--- src/rtl/lcd_pkg.sv ---
// Shared constants, state encoding and small lookups for the ST7920 line scheduler.
package lcd_pkg;

  localparam logic [7:0] RE_BASIC = 8'h30;
  localparam logic [7:0] DISP_ON  = 8'h0C;
  localparam logic [7:0] CLEAR    = 8'h01;
  localparam logic [7:0] ENTRY    = 8'h06;

  localparam logic [7:0] LINE0_ADDR = 8'h80;
  localparam logic [7:0] LINE1_ADDR = 8'h90;
  localparam logic [7:0] LINE2_ADDR = 8'h88;
  localparam logic [7:0] LINE3_ADDR = 8'h98;

  localparam int N_INIT_CMDS  = 5;
  localparam int LINE_BYTES   = 16;
  localparam int CLEAR_CMD_IX = 3;

  typedef enum logic [2:0] {
    ST_PWRUP,
    ST_INIT,
    ST_IDLE,
    ST_ARB,
    ST_ADDR,
    ST_DATA,
    ST_DONE
  } state_t;

  function automatic logic [7:0] init_cmd(input logic [2:0] ix);
    case (ix)
      3'd0, 3'd1: init_cmd = RE_BASIC;
      3'd2:       init_cmd = DISP_ON;
      3'd3:       init_cmd = CLEAR;
      default:    init_cmd = ENTRY;
    endcase
  endfunction

  function automatic logic [7:0] line_addr(input logic [1:0] line);
    case (line)
      2'd0:    line_addr = LINE0_ADDR;
      2'd1:    line_addr = LINE1_ADDR;
      2'd2:    line_addr = LINE2_ADDR;
      default: line_addr = LINE3_ADDR;
    endcase
  endfunction

endpackage

--- src/rtl/lcd_byte_wr.sv ---
// Byte engine: presents DB/RS at bc=0, pulses EN for bc=1..T_EN, completes at bc=L-1.
// Accepts a new byte in its completion cycle so consecutive bytes run back to back.
module lcd_byte_wr #(
  parameter int T_BYTE  = 3_600,
  parameter int T_CLEAR = 80_000,
  parameter int T_EN    = 25
) (
  input  logic       clk,
  input  logic       rst_n,
  input  logic       start,
  input  logic       rs,
  input  logic [7:0] data,
  input  logic       long_cmd,
  output logic       RS,
  output logic [7:0] DB,
  output logic       EN,
  output logic       ready,
  output logic       pre_ready
);

  localparam int TMAX = (T_CLEAR > T_BYTE) ? T_CLEAR : T_BYTE;
  localparam int CW   = $clog2(TMAX);

  logic          active;
  logic          long_q;
  logic [CW-1:0] bc;
  logic [CW-1:0] last_bc;

  assign last_bc   = long_q ? CW'(T_CLEAR - 1) : CW'(T_BYTE - 1);
  assign ready     = !active || (bc == last_bc);
  // One cycle of warning lets the requester settle rd_data before it is loaded.
  assign pre_ready = active && (bc == last_bc - CW'(1));

  // NOTE: state registers use non-blocking (<=) so every flop samples pre-edge values;
  // blocking here would make the result depend on statement order.
  always_ff @(posedge clk or negedge rst_n) begin
    if (!rst_n) begin
      active <= 1'b0;
      long_q <= 1'b0;
      bc     <= '0;
      RS     <= 1'b0;
      DB     <= 8'h00;
      EN     <= 1'b0;
    end else if (start && ready) begin
      active <= 1'b1;
      long_q <= long_cmd;
      bc     <= '0;
      RS     <= rs;
      DB     <= data;
      EN     <= 1'b0;
    end else if (active) begin
      EN <= (bc < CW'(T_EN));
      if (bc == last_bc) active <= 1'b0;
      else               bc     <= bc + CW'(1);
    end else begin
      EN <= 1'b0;
    end
  end

endmodule

--- src/rtl/lcd_line_sched.sv ---
// ST7920 bus owner: power-up wait, init command sequence, then round-robin
// rewriting of whole 16-byte display lines for up to four requesters.
module lcd_line_sched
  import lcd_pkg::*;
#(
  parameter int T_POWERUP = 2_000_000,
  parameter int T_BYTE    = 3_600,
  parameter int T_CLEAR   = 80_000,
  parameter int T_EN      = 25
) (
  input  logic       clk,
  input  logic       rst_n,
  input  logic [3:0] req,
  input  logic [7:0] rd_data,
  output logic [3:0] gnt,
  output logic [3:0] rd_idx,
  output logic [3:0] done,
  output logic       busy,
  output logic       init_done,
  output logic       RS,
  output logic       RW,
  output logic       PSB,
  output logic       EN,
  output logic [7:0] DB
);

  localparam int PW = ($clog2(T_POWERUP + 1) > 5) ? $clog2(T_POWERUP + 1) : 5;

  state_t        state_q, state_d;
  logic [PW-1:0] cnt;
  logic [1:0]    ptr, win, winner;
  logic [3:0]    pend, cand;
  logic          found;
  logic          start, wr_rs, long_cmd, wr_ready, pre_ready;
  logic [7:0]    wr_data;

  assign RW   = 1'b0;
  assign PSB  = 1'b1;
  assign busy = (state_q != ST_IDLE);

  lcd_byte_wr #(.T_BYTE(T_BYTE), .T_CLEAR(T_CLEAR), .T_EN(T_EN)) u_byte (
    .clk      (clk),
    .rst_n    (rst_n),
    .start    (start),
    .rs       (wr_rs),
    .data     (wr_data),
    .long_cmd (long_cmd),
    .RS       (RS),
    .DB       (DB),
    .EN       (EN),
    .ready    (wr_ready),
    .pre_ready(pre_ready)
  );

  // Requests seen in IDLE are latched so a one-cycle pulse still wins in ARB.
  always_comb begin
    cand   = pend | req;
    winner = ptr;
    found  = 1'b0;
    for (int i = 0; i < 4; i++) begin
      if (!found && cand[ptr + 2'(i)]) begin
        winner = ptr + 2'(i);
        found  = 1'b1;
      end
    end
  end

  // NOTE: every output of this block gets a default first, so no path leaves a
  // signal unassigned and no latch is inferred.
  always_comb begin
    state_d  = state_q;
    start    = 1'b0;
    wr_rs    = 1'b0;
    wr_data  = 8'h00;
    long_cmd = 1'b0;
    case (state_q)
      ST_PWRUP: if (cnt == PW'(T_POWERUP - 1)) state_d = ST_INIT;
      ST_INIT: begin
        if (wr_ready) begin
          if (cnt == PW'(N_INIT_CMDS)) begin
            state_d = ST_IDLE;
          end else begin
            start    = 1'b1;
            wr_data  = init_cmd(cnt[2:0]);
            long_cmd = (cnt == PW'(CLEAR_CMD_IX));
          end
        end
      end
      ST_IDLE: if (|req) state_d = ST_ARB;
      ST_ARB: begin
        if (found) begin
          start   = 1'b1;
          wr_data = line_addr(winner);
          state_d = ST_ADDR;
        end else begin
          state_d = ST_IDLE;
        end
      end
      ST_ADDR: begin
        if (wr_ready) begin
          start   = 1'b1;
          wr_rs   = 1'b1;
          wr_data = rd_data;
          state_d = ST_DATA;
        end
      end
      ST_DATA: begin
        if (wr_ready) begin
          if (cnt == PW'(LINE_BYTES - 1)) begin
            state_d = ST_DONE;
          end else begin
            start   = 1'b1;
            wr_rs   = 1'b1;
            wr_data = rd_data;
          end
        end
      end
      ST_DONE: state_d = ST_IDLE;
      default: state_d = ST_PWRUP;
    endcase
  end

  always_ff @(posedge clk or negedge rst_n) begin
    if (!rst_n) begin
      state_q   <= ST_PWRUP;
      cnt       <= '0;
      ptr       <= '0;
      win       <= '0;
      pend      <= '0;
      gnt       <= '0;
      done      <= '0;
      rd_idx    <= '0;
      init_done <= 1'b0;
    end else begin
      state_q <= state_d;
      done    <= '0;
      case (state_q)
        ST_PWRUP: cnt <= (state_d == ST_INIT) ? '0 : cnt + PW'(1);
        ST_INIT: begin
          if (start) cnt <= cnt + PW'(1);
          if (state_d == ST_IDLE) init_done <= 1'b1;
        end
        ST_IDLE: pend <= req;
        ST_ARB: begin
          pend <= '0;
          if (state_d == ST_ADDR) begin
            gnt <= 4'b0001 << winner;
            win <= winner;
          end
        end
        ST_ADDR: begin
          if (pre_ready) rd_idx <= '0;
          if (start)     cnt    <= '0;
        end
        ST_DATA: begin
          if (pre_ready && cnt != PW'(LINE_BYTES - 1)) rd_idx <= cnt[3:0] + 4'd1;
          if (start) cnt <= cnt + PW'(1);
          if (state_d == ST_DONE) begin
            gnt  <= '0;
            done <= gnt;
          end
        end
        ST_DONE: ptr <= win + 2'd1;
        default: ;
      endcase
    end
  end

endmodule

--- config.mk ---
export PLATFORM = ihp-sg13g2
export DESIGN_NAME = lcd_line_sched
export DESIGN_NICKNAME = d
export VERILOG_FILES = /design/src/rtl/lcd_pkg.sv /design/src/rtl/lcd_byte_wr.sv /design/src/rtl/lcd_line_sched.sv
export SDC_FILE = /design/constraint.sdc
export NUM_CORES = 1
export LEC_CHECK = 0
export ABC_AREA = 1
export BUFFER_PORTS_ARGS = -buffer_cell sg13g2_buf_2
export CORE_MARGIN = 20
export CORE_UTILIZATION = 46
export CTS_BUF_LIST = sg13g2_buf_16
export CTS_CLUSTER_DIAMETER = 80
export DETAILED_ROUTE_END_ITERATION = 12
export GPL_ROUTABILITY_DRIVEN = 0
export PLACE_DENSITY = 0.66
export SYNTH_ARGS = -nofsm -noshare
export SYNTH_HDL_FRONTEND = slang
export SYNTH_SLANG_ARGS = --single-unit
--- constraint.sdc ---
create_clock -name clk -period 2.2 [get_ports clk]
set_input_delay 0.11 -clock clk [delete_from_list [all_inputs] [get_ports clk]]
set_output_delay 0.11 -clock clk [all_outputs]
set_load 0.03 [all_outputs]
==> impl_metrics.json, run 1 <==
{
  "status": "finished, violations left",
  "vias": 3728,
  "failed_checks": "max-fanout violations, negative setup slack",
  "grt_pass1_vias": 3640,
  "critical_path.top_delay_family": "buffers and inverters",
  "pins_over_their_fanout_limit": 1,
  "clock_tree.htree_level_count": 4,
  "cts_clock_pin_slew_for_the_worst_setup_and_hold_paths_ns": 0.02,
  "detail-route-antenna-nets": 0,
  "nWellTaps": 0,
  "worst_setup_path_end_kind": "flop",
  "combPwrFrac_pct": 1.0,
  "start_kind": "flop",
  "die_area_um2": 27400,
  "finalHoldViolations": 0,
  "critical_path.startpoint": "cnt[1]",
  "post_synth_num_cell_types": 27,
  "numCtsBuffers": 17,
  "drtIter0Drc": 168,
  "filler_cell_count": 813,
  "dieWidth_um": 165,
  "clock_sink_count": 74,
  "yosys-top-cells-area": "sg13g2_dfrbpq_1 (50%), sg13g2_nand2_1 (11%), sg13g2_o21ai_1 (8.4%)",
  "cap_viol_max_count": 0,
  "remaining_drc_errors": 0,
  "layout_min_cycle_time_ns": 2.21,
  "design_power_total_uw": 3380,
  "grt_max_degree": 17,
  "synth_area_per_cell_um2": 13.9,
  "final_stage_net_count": 648,
  "regToRegStartpoint": "cnt[1]",
  "postLayoutSetupSlackWorst_ns": -0.0138,
  "preCtsSetupSlack_ns": 0.0496,
  "p_switching_uw": 492,
  "initial_utilization_pct": 47.9,
  "metal3_wirelength_um": 5760,
  "synth.net_count": 534,
  "yosysTopAreaCell": "sg13g2_dfrbpq_1",
  "area_growth_pct": 21.9,
  "gr-usage-all-layers_pct": 6.84,
  "grt_first_pass_wirelength_um": 21400,
  "register_bit_count_reported_by_yosys": 74,
  "share_clk_of_total_power_pct": 47.0,
  "netlist_top_cells_count": "sg13g2_nand2_1 (106), sg13g2_inv_1 (80), sg13g2_dfrbpq_1 (74)",
  "cts_root_buffer": "sg13g2_buf_16",
  "post-synth-top-area-fraction_pct": 50.1,
  "p_per_area_nw_per_um2": 383,
  "critPathArrivalTime_ns": 2.30,
  "detail_route.first_pass.iterations": 4,
  "tritoncts": "done",
  "routed_wl_um": 13900,
  "power.sequential.fraction_pct": 52.0,
  "clock_skew_ns": 0.0185,
  "grt.overflow.total": 0,
  "dp_hpwl_um": 10000,
  "wire_per_inst_um": 21.8,
  "n_antenna_cell": 0,
  "synthesis.yosys.warnings": 1,
  "boundaryPins": 40,
  "setup_viol": 1,
  "netlist_instances": 520,
  "required_time_at_the_worst_slack_endpoint_ns": 2.29,
  "critical_path_class": "reg -> reg",
  "holdCritStartpoint": "rd_data[6]",
  "max_slew.worst_pin.slew_ns": 0.281,
  "numPortBuffers": 37,
  "core_um2": 15100,
  "clock_latency_late_sink_ns": 0.22,
  "footprint_of_the_multi_input_gates_um2": 3070,
  "post-synth-top-count-cell": "sg13g2_nand2_1",
  "seq_area_frac_synth_pct": 50.1,
  "fin_crit_sh_pct": 101,
  "relSlewSlack_pct": 88.8,
  "antenna_found_initial": 0,
  "chipHeight_um": 165,
  "metal4RoutedLength_um": 390,
  "leakagePower_uw": 0.446,
  "hold_path.class": "in -> reg",
  "timing.fmax_mhz": 452,
  "synthesis.area_um2": 7240,
  "maximum_fanout_count_along_the_critical_path": 3,
  "vias_per_cell": 5.84,
  "crit_buf_inv": 23,
  "cts_buffer_depth": 2,
  "num_rows": 32,
  "switching_share_pct": 14.5,
  "cts-hold-fix-buffers": 0,
  "slowest_stage_cell_on_the_critical_path": "sg13g2_dfrbpq_2",
  "ys_dominant_reg_cell": "sg13g2_dfrbpq_1",
  "ir_worst_vdd_uv": 6640,
  "timing.final.max_slew_violations": 0,
  "cpMostUsedCell": "sg13g2_buf_1",
  "register_area_um2": 3630,
  "cp_slowest_stage_delay_ns": 0.19,
  "metal2Wirelength_um": 7750,
  "internal_power_uw": 2890,
  "ratio_of_cells_with_drive_above_1_in_the_final_layout_pct": 11.3
}
==> area by class of cell <==
cell class	instances	area share (%)
clock buffer	17	8.74
inverter	82	5.16
tie	2	0.165
clock inverter	6	0.370
timing repair buffer	107	9.58
multi-input combinational	350	34.8
sequential	74	41.1
==> final timing paths <==
kind / to / cells past startpoint / slack, ns
max in group asynchronous: done[1] / 3 / 1.53
max: cnt[2] / 27 / -0.01
min in group asynchronous: cnt[4] / 1 / 0.13
min reg2reg: u_byte.DB[7] / 2 / 0.28
max reg2reg: cnt[2] / 27 / -0.01
min: u_byte.DB[6] / 3 / 0.06
==> flip-flops by register name, summed over array words and instances, names as in the netlist, 3 cells and up <==
signal	count
state_q	3
done	4
gnt	4
u_byte.bc	17
u_byte.DB	8
rd_idx	4
pend	4
cnt	21
==> cells by family after synthesis <==
group	Yosys count	share of synthesized area, %
compound gates	89	11.5
mux	1	0.251
simple gates	248	28.1
xor+xnor	12	2.41
flops	74	50.1
buf+inv	94	7.52
other cells	2	0.201
==> cell usage in the layout (no fill, tap or decap), types with 11 or more instances in the layout <==
master,synthesis,routed
sg13g2_nand2_1,106,105
sg13g2_inv_1,80,85
sg13g2_dfrbpq_1,74,71
sg13g2_buf_1,10,69
sg13g2_o21ai_1,67,67
sg13g2_nor2_1,57,55
sg13g2_buf_2,2,38
sg13g2_nand3_1,33,33
sg13g2_buf_16,0,17
sg13g2_a21oi_1,15,15
sg13g2_xnor2_1,11,11
sg13g2_nor3_1,11,11
==> through the flow <==
step           hold slack, ns  TNS [ns]  util, %  instances  area [µm²]
2_1_floorplan           0.207         0        -        520        7240
3_5_place_dp            0.279         0     51.0        576        7710
6_report               0.0627   -0.0138     58.4        638        8820
3_3_place_gp            0.276         0     51.0        576        7710
5_1_grt                0.0259    -0.332     58.4        638        8820
4_1_cts                0.0445         0     56.4        599        8510
==> power groups by stage <==
| stage | Combinational [µW] | Clock, µW | Sequential, µW |
|---|---|---|---|
| after detailed placement | 34.1 | 0 | 1770 |
| after floorplan | 3.95 | 0 | 1770 |
| final | 33.7 | 1590 | 1760 |
| after global placement | 33.9 | 0 | 1770 |
| after CTS | 34.1 | 1610 | 1760 |
| after global routing | 37.5 | 1660 | 1760 |
==> worst register-to-register path, delay by kind of cell, from the launching register on <==
family	cells	stage delay, ns
AOI/OAI and AO/OA	1	0.04
xor gates and xnor gates	1	0.10
buffers and inverters	23	1.63
DFF	1	0.19
and+or+nand+nor	2	0.10
==> metal layers <==
metal   global-route usage (%)  part of all wire, %
Metal2                    17.3                   56
Metal3                    10.7                   41
Metal4                  0.0841                  2.8
Metal5                       0                    0
==> timing repair <==
item | CTS | global route
gates resized for setup | 0 | 9
endpoints found under the setup margin | 0 | 9
setup buffers | 0 | 39
Note: power is estimated with default switching activity, not from simulation.
==> inputs of run 2 (changes only) <==
--- a/config.mk
+++ b/config.mk
@@ -8,12 +8,12 @@
 export ABC_AREA = 1
 export BUFFER_PORTS_ARGS = -buffer_cell sg13g2_buf_2
 export CORE_MARGIN = 20
-export CORE_UTILIZATION = 46
+export CORE_UTILIZATION = 28
 export CTS_BUF_LIST = sg13g2_buf_16
 export CTS_CLUSTER_DIAMETER = 80
 export DETAILED_ROUTE_END_ITERATION = 12
 export GPL_ROUTABILITY_DRIVEN = 0
-export PLACE_DENSITY = 0.66
+export PLACE_DENSITY = 0.46
 export SYNTH_ARGS = -nofsm -noshare
 export SYNTH_HDL_FRONTEND = slang
 export SYNTH_SLANG_ARGS = --single-unit
==> constraint.sdc (replaced) <==
create_clock -name clk -period 1.99 [get_ports clk]
set_input_delay 0.0995 -clock clk [delete_from_list [all_inputs] [get_ports clk]]
set_output_delay 0.0995 -clock clk [all_outputs]
set_load 0.03 [all_outputs]
==> run 2 against run 1 <==
Compared with the run above: the flow finishes with violations (max-fanout violations); power rose by 11%; via count is 5.5% lower; cell area fell by 1.4%; sequential power increased by 10%; non-clock buffer count down 26; largest cell class unchanged; largest power group unchanged.
==> impl_metrics.json, run 2 (same netlist as run 1, synthesis figures left out) <==
{
  "status": "finished, violations left",
  "failed_checks": "max-fanout violations",
  "crit_end": "cnt[19]",
  "final_common_cell": "sg13g2_nand2_1",
  "p_per_area_nw_per_um2": 430,
  "ir_worst_vdd_uv": 5610,
  "clock_sink_count": 74,
  "final_core_utilization_pct": 35.0,
  "grt_first_pass_wirelength_um": 22400,
  "cp_slowest_stage_delay_ns": 0.24,
  "largestRegisters": "cnt x21, u_byte.bc x17, u_byte.DB x8",
  "antenna_found_initial": 0,
  "drtIter0Drc": 145,
  "start_kind": "flop",
  "critical_path.top_delay_family": "simple AND/OR/NAND/NOR gates",
  "finalHoldViolations": 0,
  "remaining_drc_errors": 0,
  "relSlewSlack_pct": 90.0,
  "grt_pass1_vias": 3717,
  "worst_setup_path_end_kind": "flop",
  "filler_cell_count": 1652,
  "clock_tree.htree_level_count": 4,
  "slowest_stage_cell_on_the_critical_path": "sg13g2_dfrbpq_1",
  "internal_power_uw": 3190,
  "chipHeight_um": 201,
  "preCtsSetupSlack_ns": 0.0629,
  "critical_path.startpoint": "cnt[2]",
  "detail-route-antenna-nets": 0,
  "final.setup.tns_ns": 0,
  "cap_viol_max_count": 0,
  "cts_root_buffer": "sg13g2_buf_16",
  "boundaryPins": 40,
  "timing.reg2reg.worst_path_depth": 12,
  "fin_crit_sh_pct": 90.8,
  "cp_num_cells": 12,
  "share_clk_of_total_power_pct": 47.0,
  "unrepaired_setup_endpoints_after_global_routing": "no",
  "switching_share_pct": 14.6,
  "setup_viol": 0,
  "vias_per_cell": 5.76,
  "finalInstanceArea_um2": 8700,
  "final_stage_net_count": 622,
  "maximum_fanout_count_along_the_critical_path": 6,
  "ratio_of_cells_with_drive_above_1_in_the_final_layout_pct": 14.1,
  "detail_route.first_pass.iterations": 4,
  "max_slew.worst_pin.slew_ns": 0.250,
  "crit_buf_inv": 1,
  "critPathArrivalTime_ns": 1.90,
  "cts_clock_pin_slew_for_the_worst_setup_and_hold_paths_ns": 0.02,
  "power.sequential.fraction_pct": 51.9,
  "numPortBuffers": 37,
  "timing.fmax_mhz": 554,
  "combPwrFrac_pct": 1.1,
  "r2r-end": "cnt[19]",
  "postLayoutSetupSlackWorst_ns": 0.183,
  "grt.overflow.total": 0,
  "timing.final.max_slew_violations": 0,
  "critical_path_class": "reg -> reg",
  "tritoncts": "done",
  "hold_path.class": "in -> reg",
  "grt_max_degree": 17,
  "clock_skew_ns": 0.0209,
  "area_growth_pct": 20.3,
  "numCtsBuffers": 17,
  "pins_over_their_fanout_limit": 1,
  "n_antenna_cell": 0,
  "gr-usage-all-layers_pct": 4.91,
  "core_um2": 24800,
  "regToRegStartpoint": "cnt[2]",
  "dieWidth_um": 201,
  "largest_register": "cnt",
  "initial_utilization_pct": 29.1,
  "p_switching_uw": 548,
  "wire_per_inst_um": 23.1,
  "num_rows": 41,
  "layout_min_cycle_time_ns": 1.81,
  "leakagePower_uw": 1.05,
  "cpMostUsedCell": "sg13g2_nor3_2",
  "crit_chain": "inv_4 -> nor3_2 -> nand4_1 -> nor3_2 -> nand3_1 -> nor3_2 -> nand3_1 -> nor3_2 -> nand3_1 -> nor2_1 -> nor2_1 -> nor2b_1",
  "nWellTaps": 0,
  "vias": 3523,
  "timing.hold.ws_ns": 0.0506,
  "routed_wl_um": 14200,
  "cts_buffer_depth": 2,
  "dp_hpwl_um": 11200,
  "required_time_at_the_worst_slack_endpoint_ns": 2.09,
  "die_area_um2": 40300,
  "worst-r2r-setup-slack_ns": 0.18,
  "clock_latency_late_sink_ns": 0.23,
  "placedInstanceArea_um2": 7770,
  "largest_reg_flops": 21,
  "layout_common_cells": "sg13g2_nand2_1 (100), sg13g2_inv_1 (84), sg13g2_dfrbpq_1 (73)"
}
[run 2: changes by cell type in the layout (fill, tap and decap cells not counted), moves of 2 or more]
cell	delta
sg13g2_nand2_2	+5
sg13g2_nand2_1	-5
sg13g2_buf_2	+4
sg13g2_buf_1	-33
sg13g2_dfrbpq_2	-2
sg13g2_buf_4	+2
sg13g2_dfrbpq_1	+2
[run 2: worst min-delay path, delay by kind of cell]
kind / cells / cell delay [ns]
buffers and inverters: 1 / 0.06
and+or+nand+nor: 1 / 0.04
AOI/OAI and AO/OA: 1 / 0.04
[run 2: stage by stage]
step	instances	power, µW
floorplan	520	1960
global placement	584	2000
detailed placement	584	2000
CTS	607	3770
global route	612	3840
finish	612	3740
[run 2: worst min-delay path by stage]
stage               start            to  slack, ns  cells past startpoint
2_1_floorplan       rst_n        cnt[0]       0.20                      0
3_3_place_gp   rd_data[6]  u_byte.DB[6]       0.27                      3
3_5_place_dp       req[2]       pend[2]       0.28                      3
4_1_cts            req[2]       pend[2]       0.02                      3
5_1_grt            req[2]       pend[2]       0.01                      3
6_report           req[2]       pend[2]       0.05                      3
[run 2: what timing repair did]
action,in CTS,in global routing
setup buffers,0,4
setup endpoints to repair,0,46
hold buffers,0,1
hold endpoints to repair,0,1
gates resized for setup,0,23
[run 2: final cells by class]
| class | count | area [µm²] | area share (%) |
|---|---|---|---|
| clock inverter | 6 | 32.7 | 0.375 |
| multi-input combinational | 350 | 3110 | 35.8 |
| timing repair buffer | 81 | 688 | 7.90 |
| sequential | 74 | 3630 | 41.7 |
| tie | 2 | 14.5 | 0.167 |
| inverter | 82 | 457 | 5.25 |
| clock buffer | 17 | 771 | 8.86 |
[run 2: per-layer routing]
layer	track usage (%)	vias to the layer above	routed length (µm)	share of wire, %
Metal5	0	-	0	0
Metal2	11.5	1594	7400	52
Metal3	8.42	29	6620	47
Metal1	-	1900	-	-
Metal4	0	0	138	0.97
[run 2: power groups by stage]
stage               logic [µW]  registers [µW]  clock network [µW]
finish                    40.0            1940                1760
CTS                       40.2            1940                1790
global route              45.2            1940                1860
detailed placement        40.1            1960                   0
global placement          40.0            1960                   0
floorplan                 4.37            1960                   0
